**src/rtl/adder_axil_sequencer.sv**
```systemverilog
// AXI4-Lite master running one add/sub job on the adder slave: write r0, r1, ctrl; poll status; read r2.
// Latency ~10 cycles with a zero-wait slave; one AXI transaction outstanding at a time; response held until rsp_ready.
module adder_axil_sequencer #(
  parameter int C_M_AXI_ADDR_WIDTH = 5,
  parameter int C_M_AXI_DATA_WIDTH = 32,
  parameter int POLL_GAP           = 4,
  parameter int POLL_LIMIT         = 1024
) (
  input  logic                              m_axi_aclk,
  input  logic                              m_axi_areset,
  input  logic                              cmd_valid,
  output logic                              cmd_ready,
  input  logic                              cmd_op,
  input  logic [C_M_AXI_DATA_WIDTH-1:0]     cmd_a,
  input  logic [C_M_AXI_DATA_WIDTH-1:0]     cmd_b,
  output logic                              rsp_valid,
  input  logic                              rsp_ready,
  output logic [C_M_AXI_DATA_WIDTH-1:0]     rsp_data,
  output logic [1:0]                        rsp_err,
  output logic [C_M_AXI_ADDR_WIDTH-1:0]     m_axi_awaddr,
  output logic [2:0]                        m_axi_awprot,
  output logic                              m_axi_awvalid,
  input  logic                              m_axi_awready,
  output logic [C_M_AXI_DATA_WIDTH-1:0]     m_axi_wdata,
  output logic [C_M_AXI_DATA_WIDTH/8-1:0]   m_axi_wstrb,
  output logic                              m_axi_wvalid,
  input  logic                              m_axi_wready,
  input  logic [1:0]                        m_axi_bresp,
  input  logic                              m_axi_bvalid,
  output logic                              m_axi_bready,
  output logic [C_M_AXI_ADDR_WIDTH-1:0]     m_axi_araddr,
  output logic [2:0]                        m_axi_arprot,
  output logic                              m_axi_arvalid,
  input  logic                              m_axi_arready,
  input  logic [C_M_AXI_DATA_WIDTH-1:0]     m_axi_rdata,
  input  logic [1:0]                        m_axi_rresp,
  input  logic                              m_axi_rvalid,
  output logic                              m_axi_rready
);
  localparam int AW = C_M_AXI_ADDR_WIDTH;
  localparam int DW = C_M_AXI_DATA_WIDTH;
  localparam int GW = (POLL_GAP > 1) ? $clog2(POLL_GAP) : 1;
  localparam int PW = $clog2(POLL_LIMIT + 1);
  localparam int DONE_BIT = 31;

  localparam logic [2:0] S_IDLE      = 3'd0;
  localparam logic [2:0] S_WR_A      = 3'd1;
  localparam logic [2:0] S_WR_B      = 3'd2;
  localparam logic [2:0] S_WR_CTRL   = 3'd3;
  localparam logic [2:0] S_RD_STAT   = 3'd4;
  localparam logic [2:0] S_POLL_WAIT = 3'd5;
  localparam logic [2:0] S_RD_RES    = 3'd6;
  localparam logic [2:0] S_RESP      = 3'd7;

  localparam logic [AW-1:0] ADDR_R0   = AW'(8'h00);
  localparam logic [AW-1:0] ADDR_R1   = AW'(8'h04);
  localparam logic [AW-1:0] ADDR_R2   = AW'(8'h08);
  localparam logic [AW-1:0] ADDR_CTRL = AW'(8'h0C);

  localparam logic [1:0] ERR_OK   = 2'b00;
  localparam logic [1:0] ERR_RESP = 2'b01;
  localparam logic [1:0] ERR_TOUT = 2'b10;

  logic [2:0]    r_state;
  logic [DW-1:0] r_b;
  logic          r_op;
  logic [PW-1:0] r_poll_cnt;
  logic [GW-1:0] r_gap_cnt;
  logic [AW-1:0] r_awaddr;
  logic [DW-1:0] r_wdata;
  logic          r_awvalid;
  logic          r_wvalid;
  logic          r_bready;
  logic [AW-1:0] r_araddr;
  logic          r_arvalid;
  logic          r_rready;
  logic          r_rsp_valid;
  logic [DW-1:0] r_rsp_data;
  logic [1:0]    r_rsp_err;
  logic [PW-1:0] w_poll_next;

  assign w_poll_next   = r_poll_cnt + PW'(1);
  assign cmd_ready     = (r_state == S_IDLE);
  assign rsp_valid     = r_rsp_valid;
  assign rsp_data      = r_rsp_data;
  assign rsp_err       = r_rsp_err;
  assign m_axi_awaddr  = r_awaddr;
  assign m_axi_awprot  = 3'b000;
  assign m_axi_awvalid = r_awvalid;
  assign m_axi_wdata   = r_wdata;
  assign m_axi_wstrb   = '1;
  assign m_axi_wvalid  = r_wvalid;
  assign m_axi_bready  = r_bready;
  assign m_axi_araddr  = r_araddr;
  assign m_axi_arprot  = 3'b000;
  assign m_axi_arvalid = r_arvalid;
  assign m_axi_rready  = r_rready;

  always_ff @(posedge m_axi_aclk or posedge m_axi_areset) begin
    if (m_axi_areset) begin
      r_state     <= S_IDLE;
      r_b         <= '0;
      r_op        <= 1'b0;
      r_poll_cnt  <= '0;
      r_gap_cnt   <= '0;
      r_awaddr    <= '0;
      r_wdata     <= '0;
      r_awvalid   <= 1'b0;
      r_wvalid    <= 1'b0;
      r_bready    <= 1'b0;
      r_araddr    <= '0;
      r_arvalid   <= 1'b0;
      r_rready    <= 1'b0;
      r_rsp_valid <= 1'b0;
      r_rsp_data  <= '0;
      r_rsp_err   <= ERR_OK;
    end else begin
      case (r_state)
        S_IDLE: begin
          if (cmd_valid) begin
            r_b        <= cmd_b;
            r_op       <= cmd_op;
            r_poll_cnt <= '0;
            r_awaddr   <= ADDR_R0;
            r_wdata    <= cmd_a;
            r_awvalid  <= 1'b1;
            r_wvalid   <= 1'b1;
            r_bready   <= 1'b1;
            r_state    <= S_WR_A;
          end
        end
        S_WR_A, S_WR_B, S_WR_CTRL: begin
          if (r_awvalid && m_axi_awready) r_awvalid <= 1'b0;
          if (r_wvalid && m_axi_wready)   r_wvalid  <= 1'b0;
          if (r_bready && m_axi_bvalid) begin
            r_bready <= 1'b0;
            if (m_axi_bresp != 2'b00) begin
              r_rsp_err   <= ERR_RESP;
              r_rsp_data  <= '0;
              r_rsp_valid <= 1'b1;
              r_state     <= S_RESP;
            end else if (r_state == S_WR_A) begin
              r_awaddr  <= ADDR_R1;
              r_wdata   <= r_b;
              r_awvalid <= 1'b1;
              r_wvalid  <= 1'b1;
              r_bready  <= 1'b1;
              r_state   <= S_WR_B;
            end else if (r_state == S_WR_B) begin
              r_awaddr  <= ADDR_CTRL;
              r_wdata   <= {{(DW-2){1'b0}}, r_op, 1'b1};
              r_awvalid <= 1'b1;
              r_wvalid  <= 1'b1;
              r_bready  <= 1'b1;
              r_state   <= S_WR_CTRL;
            end else begin
              r_araddr  <= ADDR_CTRL;
              r_arvalid <= 1'b1;
              r_rready  <= 1'b1;
              r_state   <= S_RD_STAT;
            end
          end
        end
        S_RD_STAT, S_RD_RES: begin
          if (r_arvalid && m_axi_arready) r_arvalid <= 1'b0;
          if (r_rready && m_axi_rvalid) begin
            r_rready <= 1'b0;
            if (m_axi_rresp != 2'b00) begin
              r_rsp_err   <= ERR_RESP;
              r_rsp_data  <= '0;
              r_rsp_valid <= 1'b1;
              r_state     <= S_RESP;
            end else if (r_state == S_RD_RES) begin
              r_rsp_err   <= ERR_OK;
              r_rsp_data  <= m_axi_rdata;
              r_rsp_valid <= 1'b1;
              r_state     <= S_RESP;
            end else if (m_axi_rdata[DONE_BIT]) begin
              r_araddr  <= ADDR_R2;
              r_arvalid <= 1'b1;
              r_rready  <= 1'b1;
              r_state   <= S_RD_RES;
            end else begin
              r_poll_cnt <= w_poll_next;
              if (w_poll_next == PW'(POLL_LIMIT)) begin
                r_rsp_err   <= ERR_TOUT;
                r_rsp_data  <= '0;
                r_rsp_valid <= 1'b1;
                r_state     <= S_RESP;
              end else if (POLL_GAP == 0) begin
                r_arvalid <= 1'b1;
                r_rready  <= 1'b1;
              end else begin
                r_gap_cnt <= '0;
                r_state   <= S_POLL_WAIT;
              end
            end
          end
        end
        S_POLL_WAIT: begin
          // r_araddr still points at ctrl/status from the previous poll
          if (r_gap_cnt == GW'(POLL_GAP - 1)) begin
            r_arvalid <= 1'b1;
            r_rready  <= 1'b1;
            r_state   <= S_RD_STAT;
          end else begin
            r_gap_cnt <= r_gap_cnt + GW'(1);
          end
        end
        default: begin
          if (rsp_ready) begin
            r_rsp_valid <= 1'b0;
            r_state     <= S_IDLE;
          end
        end
      endcase
    end
  end
endmodule
```
**config.mk**
```make
export PLATFORM = ihp-sg13g2
export DESIGN_NAME = adder_axil_sequencer
export DESIGN_NICKNAME = d
export VERILOG_FILES = /design/src/rtl/adder_axil_sequencer.sv
export SDC_FILE = /design/constraint.sdc
export NUM_CORES = 1
export LEC_CHECK = 0
export BUFFER_PORTS_ARGS = -buffer_cell sg13g2_buf_2
export CORE_ASPECT_RATIO = 0.6
export CORE_MARGIN = 20
export CORE_UTILIZATION = 55
export CTS_BUF_LIST = sg13g2_buf_2 sg13g2_buf_4 sg13g2_buf_8
export DETAILED_ROUTE_END_ITERATION = 12
export PLACE_DENSITY_LB_ADDON = 0.08
export SLEW_MARGIN = 10
export SYNTH_ARGS = -nofsm -noshare
export SYNTH_HDL_FRONTEND = slang
export SYNTH_SLANG_ARGS = --single-unit
```
**constraint.sdc**
```tcl
create_clock -name m_axi_aclk -period 4.8 [get_ports m_axi_aclk]
set_input_delay 0.24 -clock m_axi_aclk [delete_from_list [all_inputs] [get_ports m_axi_aclk]]
set_output_delay 0.24 -clock m_axi_aclk [all_outputs]
set_load 0.005 [all_outputs]
```
==> key figures, run 1 <==
CTS
  • Root buffer cell: buf_8
  • TritonCTS clock tree: built
  • Worst skew pair latency: 300 ps
  • Clock Sinks: between 100 and 150
  • Clock transition at path regs: 20 ps
  • Post-cts sizing count: 0
  • Cts hold-fix bufs: 0
  • CTS buffer count: 49
  • Post-CTS Setup Bufs: 0
  • Clock Path Buffers: 3
  • H-tree lvl count: 5

Final layout
  • Antenna cells: 0
  • Final net count: 894
  • Share of cells above drive strength 1: 30.4%
  • Filler instances: 778
  • Layout area overhead: 27.2%
  • Util after Layout: 73.3%

Yosys
  • Area share of the largest cell type after synthesis: 58.6%
  • Most area-consuming cells after synthesis: dfrbpq_1 (59%), mux2_1 (11%), nand2_1 (5.4%)
  • Main flop type after synthesis: dfrbpq_1
  • Post-synth top area cell: dfrbpq_1
  • Mapped Area: 10400 um2
  • Register area share after synthesis: 58.6%
  • Synthesized instance count: 526
  • Top post-synthesis cells by count: dfrbpq_1 (125), nand2_1 (77), mux2_1 (65)
  • Register bit total from synthesis: ~130
  • Most numerous cell in the Yosys netlist: dfrbpq_1
  • Ys Warns: 1
  • Syn Area/Cell: 19.9 um2
  • Unique masters post-synth: 34

Timing
  • Clock Skews: slightly below 6 ps
  • Fmax: 496 MHz
  • Minimum clock period: 2020 ps
  • Fin. Hold Viols: 0
  • Slew @ Worst Pin: 433 ps
  • Slew headroom: 82.7%
  • Period utilization: 42.0%
  • RSZ-0062 raised after global routing: no
  • Max-fanout violation count: 1
  • Total negative slack: 0 ps
  • Final setup viols: 0
  • Final Max Tran Viols: 0

Global route
  • Vias in the first global route: 5026
  • Global-route wire length before repair: between 30 and 40 mm
  • Initial antenna violation count: 0
  • Global-route usage over all layers: 9.76%
  • Grt ovf: 0
  • Largest net degree at the start of global routing: 17

Worst hold path
  • Worst hold path stage count: 3
  • WHS Endpoint: r_b[0]
  • Hold Crit Start: cmd_b[0]
  • Min-delay worst type: in2reg

Place
  • Post-DP HPWL: 18.8 mm
  • GP Congestion: 0.587
  • Port Buffers: 186

Detailed routing
  • Vias: about 4500
  • Final ANT Viol Nets: 0
  • Number of detailed-route iterations in the first pass: 4
  • Drt drc: 0
  • Vias per cell: 5.79
  • Wire per inst: 30.1 um
  • Drt total wl: around 24 mm
  • DRT iter0 DRCs: between 150 and 200

Worst setup path
  • Most common cell on crit path: buf_1
  • Critical path's slowest cell: nand4_1
  • R2R Path End: rsp_data[0]
  • Worst Setup End Kind: register
  • CP peak stage delay: 400 ps
  • R2R cell count: 8
  • Top delay family on crit path: buffers and inverters
  • R2r setup slk: 2780 ps
  • Critical Path AT: 2190 ps
  • Crit-path cells: buf_1 -> buf_1 -> nor2_1 -> a21oi_1 -> nand4_1 -> buf_1 -> buf_1 -> mux2_1
  • Setup crit start kind: register
  • Max FO, Critical Path: 8
  • Worst r2r src: r_state[2]
  • Crit path buf inv count: 4
  • Worst EP required: between 4000 and 5000 ps
  • Setup Crit Path Kind: reg2reg

Power
  • Clk pwr share: 27.8%
  • Switch share: 21.9%
  • Seq pwr share: 51.7%
  • Peak supply drop: 3.56 mV
  • Internal power: 3.08 mW
  • Lkg Pwr: 408 nW
  • Pwr Density: 297 nW/um2
  • Comb power frac: around 21%
  • Switch Pwr: 863 uW

Die
  • Die width: about 220 um
  • Row cnt: 27
  • TAP cells: 0
  • Die area: about 32000 um2
  • Core area: 18100 um2
  • Initial core utilization: 57.6%
  • IO Count: 203
  • DIE HEIGHT: 147 um

Run
  • Max-cap violations: 0

Outcome
  • Status: finished, violations left
  • Failing checks: fanout limit
[per-stage QoR]
stage | power (mW) | hold WS [ps] | instances | cell area, um2 | setup slack (ps)
floorplan | 2.63 | 270 | 540 | 10500 | 2210
global placement | 2.83 | 273 | 733 | 12100 | 2890
detailed placement | 2.85 | 279 | 733 | 12100 | 2820
CTS | 3.95 | 109 | 785 | 13300 | 2810
global route | 4.10 | 104 | 785 | 13300 | 2650
finish | 3.94 | 125 | 785 | 13300 | 2780
[registers in the layout, indices dropped and copies added (netlist names)]
register and cells:
r_op 1, r_b 32, m_axi_bready 1, rsp_data 32, m_axi_awvalid 1, m_axi_awaddr 2, m_axi_arvalid 1, r_state 3
m_axi_wdata 32, rsp_err 2, r_poll_cnt 11, m_axi_wvalid 1, m_axi_rready 1, rsp_valid 1, m_axi_araddr 2, r_gap_cnt 2
[layout make-up]
| type | count | area [um2] | area share, % |
|---|---|---|---|
| sequential | 125 | 6120 | 46.1 |
| multi-input combinational | 335 | 3700 | 27.8 |
| timing repair buffer | 243 | 2100 | 15.8 |
| tie | 16 | 116 | 0.874 |
| clock buffer | 49 | 1160 | 8.70 |
| inverter | 14 | 76.2 | 0.573 |
| clock inverter | 3 | 16.3 | 0.123 |
[cells by family after synthesis]
logic type                Yosys count  share of synthesized area (%)
xor gates and xnor gates           11                           1.53
buffers and inverters              64                           5.80
and+or+nand+nor                   188                           15.5
other                               2                          0.139
DFF                               125                           58.6
AOI/OAI and AO/OA                  71                           7.11
muxes                              65                           11.3
[power by group through the flow]
stage	registers (mW)	logic, mW	clock network, mW
after floorplan	2.01	0.620	0
after global placement	2.04	0.787	0
after detailed placement	2.05	0.805	0
after CTS	2.04	0.808	1.10
after global routing	2.07	0.876	1.15
final	2.04	0.807	1.10
[cells in the final DEF, fill, tap and decap left out, types with 2 or more instances in the layout]
cell and n:
buf_2 186, dfrbpq_1 125, nand2_1 77, mux2_1 65, buf_1 57, buf_8 49
and2_1 36, a22oi_1 31, nor2_1 24, inv_1 17, a21oi_1 15, o21ai_1 15
tielo 12, xor2_1 10, nand3_1 9, nand2b_1 8, nand4_1 8, a21o_1 6
or2_1 5, nor2b_1 4, a221oi_1 4, tiehi 4, nor4_2 3, nor4_1 3
nor3_1 3, and3_1 2, and4_1 2
[how the worst max path moves through the flow]
stage                              from         endpoint  slack [ps]  cells past startpoint
final                        r_state[2]      rsp_data[0]        2780                      8
after global routing         r_state[2]      rsp_data[0]        2650                      8
after CTS                    r_state[2]      rsp_data[0]        2810                      7
after detailed placement     r_state[2]      rsp_data[0]        2820                      7
after global placement    r_poll_cnt[0]      rsp_data[7]        2890                      7
after floorplan            m_axi_areset  m_axi_araddr[2]        2210                      1
[tightest hold or removal path, stage by stage]
cell and delay, ps:
buf_2 60, nand2_1 40, o21ai_1 40
[per-layer routing]
layer,GRT usage [%],wire [um]
Metal2,23.5,12500
Metal3,16.3,10900
Metal4,0,303
Metal5,0,3
(Power assumes the default switching activity.)
==> run 2: changes to the inputs <==
CORE_UTILIZATION = 53   (was 55)
clock period = 1.9 ns   (was 4.8 ns; I/O delays follow)
==> run 2 against run 1 <==
  * The run still ends with fanout limit unresolved
  * Non-clock buffer count rose by 57
  * Clock power increased to 2.5 times the previous value
  * Sequential cell count stayed put
  * Final cell count rose by 7.3%
  * Hold slack worse by 110 ps
  * Clock skew up 1.5 ps
  * Critical path depth down 1
  * Critical path type unchanged
==> key figures, run 2 (synthesized netlist as in run 1, its figures left out) <==
Die
  • Die width: 221 um (+1.5%)
  • IO Count: 203 (unchanged)
  • Die area: 32900 um2 (+2.9%)
  • Core area: 19200 um2 (+5.7%)
  • TAP cells: 0 (unchanged)
  • Row cnt: 28 (+3.7%)
  • Initial core utilization: 54.5% (-3.1 points)
  • DIE HEIGHT: 149 um (+1.4%)

Detailed routing
  • Drt drc: 0 (unchanged)
  • Wire per inst: 29.9 um (-0.86%)
  • Vias per cell: 5.80 (about the same)
  • Number of detailed-route iterations in the first pass: 4 (unchanged)
  • DRT iter0 DRCs: 289 (+72%)
  • Drt total wl: 25.1 mm (+6.3%)
  • Vias: 4881 (+7.3%)
  • Final ANT Viol Nets: 0 (unchanged)

CTS
  • Cts hold-fix bufs: 39 (+39)
  • TritonCTS clock tree: built
  • CTS buffer count: 49 (unchanged)
  • Post-CTS Setup Bufs: 0 (unchanged)
  • Clock Sinks: 125 (unchanged)
  • H-tree lvl count: 5 (unchanged)
  • Root buffer cell: buf_8
  • Clock Path Buffers: 3 (unchanged)
  • Clock transition at path regs: 20 ps (about the same)
  • Post-cts sizing count: 0 (unchanged)
  • Worst skew pair latency: 300 ps (about the same)

Final layout
  • Antenna cells: 0 (unchanged)
  • Commonest non-fill, non-tap cells in the layout: buf_2 (196), dfrbpq_1 (125), nand2_1 (77)
  • Layout area overhead: 35.3%
  • Reg area: 6120 um2 (unchanged)
  • Filler instances: 831 (+6.8%)
  • Final net count: 951 (+6.4%)
  • Most common cell after layout, fill and taps aside: buf_2
  • Share of cells above drive strength 1: 29.8% (-0.64 points)
  • Multi-input logic area: 3700 um2 (unchanged)
  • Final Instance Area: 14100 um2 (+6.3%)

Timing
  • Max-fanout violation count: 1 (unchanged)
  • Period utilization: 92.0% (+50 points)
  • Total negative slack: 0 ps (unchanged)
  • Final setup viols: 0 (unchanged)
  • Slew @ Worst Pin: 477 ps (+44.0 ps)
  • RSZ-0062 raised after global routing: no
  • Clock Skews: 7.33 ps (+1.50 ps)
  • Final Max Tran Viols: 0 (unchanged)
  • Minimum clock period: 1750 ps (-268 ps)
  • Fmax: 572 MHz (+15%)
  • Slew headroom: 81.0% (-1.8 points)
  • Fin. Hold Viols: 0 (unchanged)

Outcome
  • Status: finished, violations left
  • Failing checks: fanout limit

Worst setup path
  • Most common cell on crit path: buf_1
  • Worst EP required: 2080 ps (-2900 ps)
  • Critical path's slowest cell: dfrbpq_1
  • Top delay family on crit path: buffers and inverters
  • Max FO, Critical Path: 8 (unchanged)
  • CP peak stage delay: 260 ps (-140 ps)
  • Crit path buf inv count: 4 (unchanged)
  • Worst Setup End Kind: register
  • Crit-path cells: buf_1 -> buf_1 -> nand4_1 -> nand4_1 -> buf_1 -> buf_1 -> mux2_1
  • Setup Crit Path Kind: reg2reg
  • Setup crit start kind: register
  • Critical Path AT: 1930 ps (-260 ps)
  • Critical Path Start: r_state[2]
  • Worst r2r src: r_state[2]

Place
  • Port Buffers: 186 (unchanged)
  • GP Congestion: 0.599 (+2.1%)
  • Placed Area: 12200 um2 (+1.0%)
  • Post-DP HPWL: 19.2 mm (+2.1%)

Global route
  • Global-route wire length before repair: 37.7 mm (+6.7%)
  • Vias in the first global route: 5375 (+6.9%)
  • Grt ovf: 0 (unchanged)
  • Global routing's busiest layer: Metal2
  • Global-route usage over all layers: 10.1% (+0.36 points)
  • Metal2 Resource Use GR: 24.5% (+0.98 points)
  • Largest net degree at the start of global routing: 17 (unchanged)
  • Metal3 usage: 16.8% (+0.45 points)
  • Initial antenna violation count: 0 (unchanged)
  • Routing usage on Metal4: 0.0549% (+0.055 points)

Power
  • Clk pwr share: 27.4% (-0.4 points)
  • Comb power frac: 21.4% (+0.9 points)
  • Lkg Pwr: 431 nW (+5.6%)
  • Seq pwr share: 51.2% (-0.5 points)
  • Switch Pwr: 2.23 mW (+160%)
  • Pwr Density: 714 nW/um2 (+140%)
  • Internal power: 7.86 mW (+160%)
  • Switch share: 22.1% (+0.24 points)
  • Peak supply drop: 8.07 mV (+130%)

Worst hold path
  • Hold Crit Start: cmd_a[4]
  • Min-delay worst type: in2reg

Run
  • Max-cap violations: 0 (unchanged)
-- run 2: area by class of cell --
cell class | count | share of cell area (%)
Inverter | 14 | 0.552
Tie cell | 16 | 0.822
Clock inverter | 3 | 0.116
Sequential cell | 125 | 43.3
Timing Repair Buffer | 300 | 20.8
Multi-Input combinational cell | 335 | 26.2
Clock buffer | 49 | 8.18
-- run 2: worst min-delay path: cells and delay by family --
family                 cells  cell delay [ps]
and+or+nand+nor            1               30
buffers and inverters      1               50
AOI/OAI and AO/OA          1               60
-- run 2: per-stage QoR --
stage / utilization (%) / power (mW) / instances / hold slack [ps] / setup WS [ps]
2_1_floorplan: - / 6.64 / 540 / 191 / 501
3_3_place_gp: 63.9 / 7.17 / 746 / 269 / 280
3_5_place_dp: 63.9 / 7.25 / 746 / 268 / 205
4_1_cts: 73.4 / 10.1 / 837 / 0.361 / 164
5_1_grt: 73.8 / 10.5 / 842 / 0.522 / 45.3
6_report: 73.8 / 10.1 / 842 / 10.3 / 152
-- run 2: worst paths after layout --
kind / to / slack (ps) / depth (start not counted)
max: rsp_data[30] / 150 / 7
min: m_axi_wdata[4] / 10 / 3
max reg2reg: rsp_data[30] / 150 / 7
min reg2reg: m_axi_wdata[8] / 280 / 2
max in group asynchronous: m_axi_awaddr[2] / 1160 / 5
min in group asynchronous: m_axi_wdata[25] / 60 / 2
-- run 2: power by group through the flow --
stage               clock (mW)  sequential, mW  combinational [mW]
global placement             0            5.16                2.01
detailed placement           0            5.17                2.08
floorplan                    0            5.07                1.57
finish                    2.76            5.17                2.16
global route              2.90            5.23                2.35
CTS                       2.77            5.17                2.14
-- run 2: per-layer routing --
| metal | up-vias | share of wire (%) | wire length (um) |
|---|---|---|---|
| Metal1 | 2497 | - | - |
| Metal2 | 2308 | 53 | 13400 |
| Metal3 | 76 | 45 | 11400 |
| Metal4 | 0 | 1.4 | 363 |
| Metal5 | - | 0 | 0 |
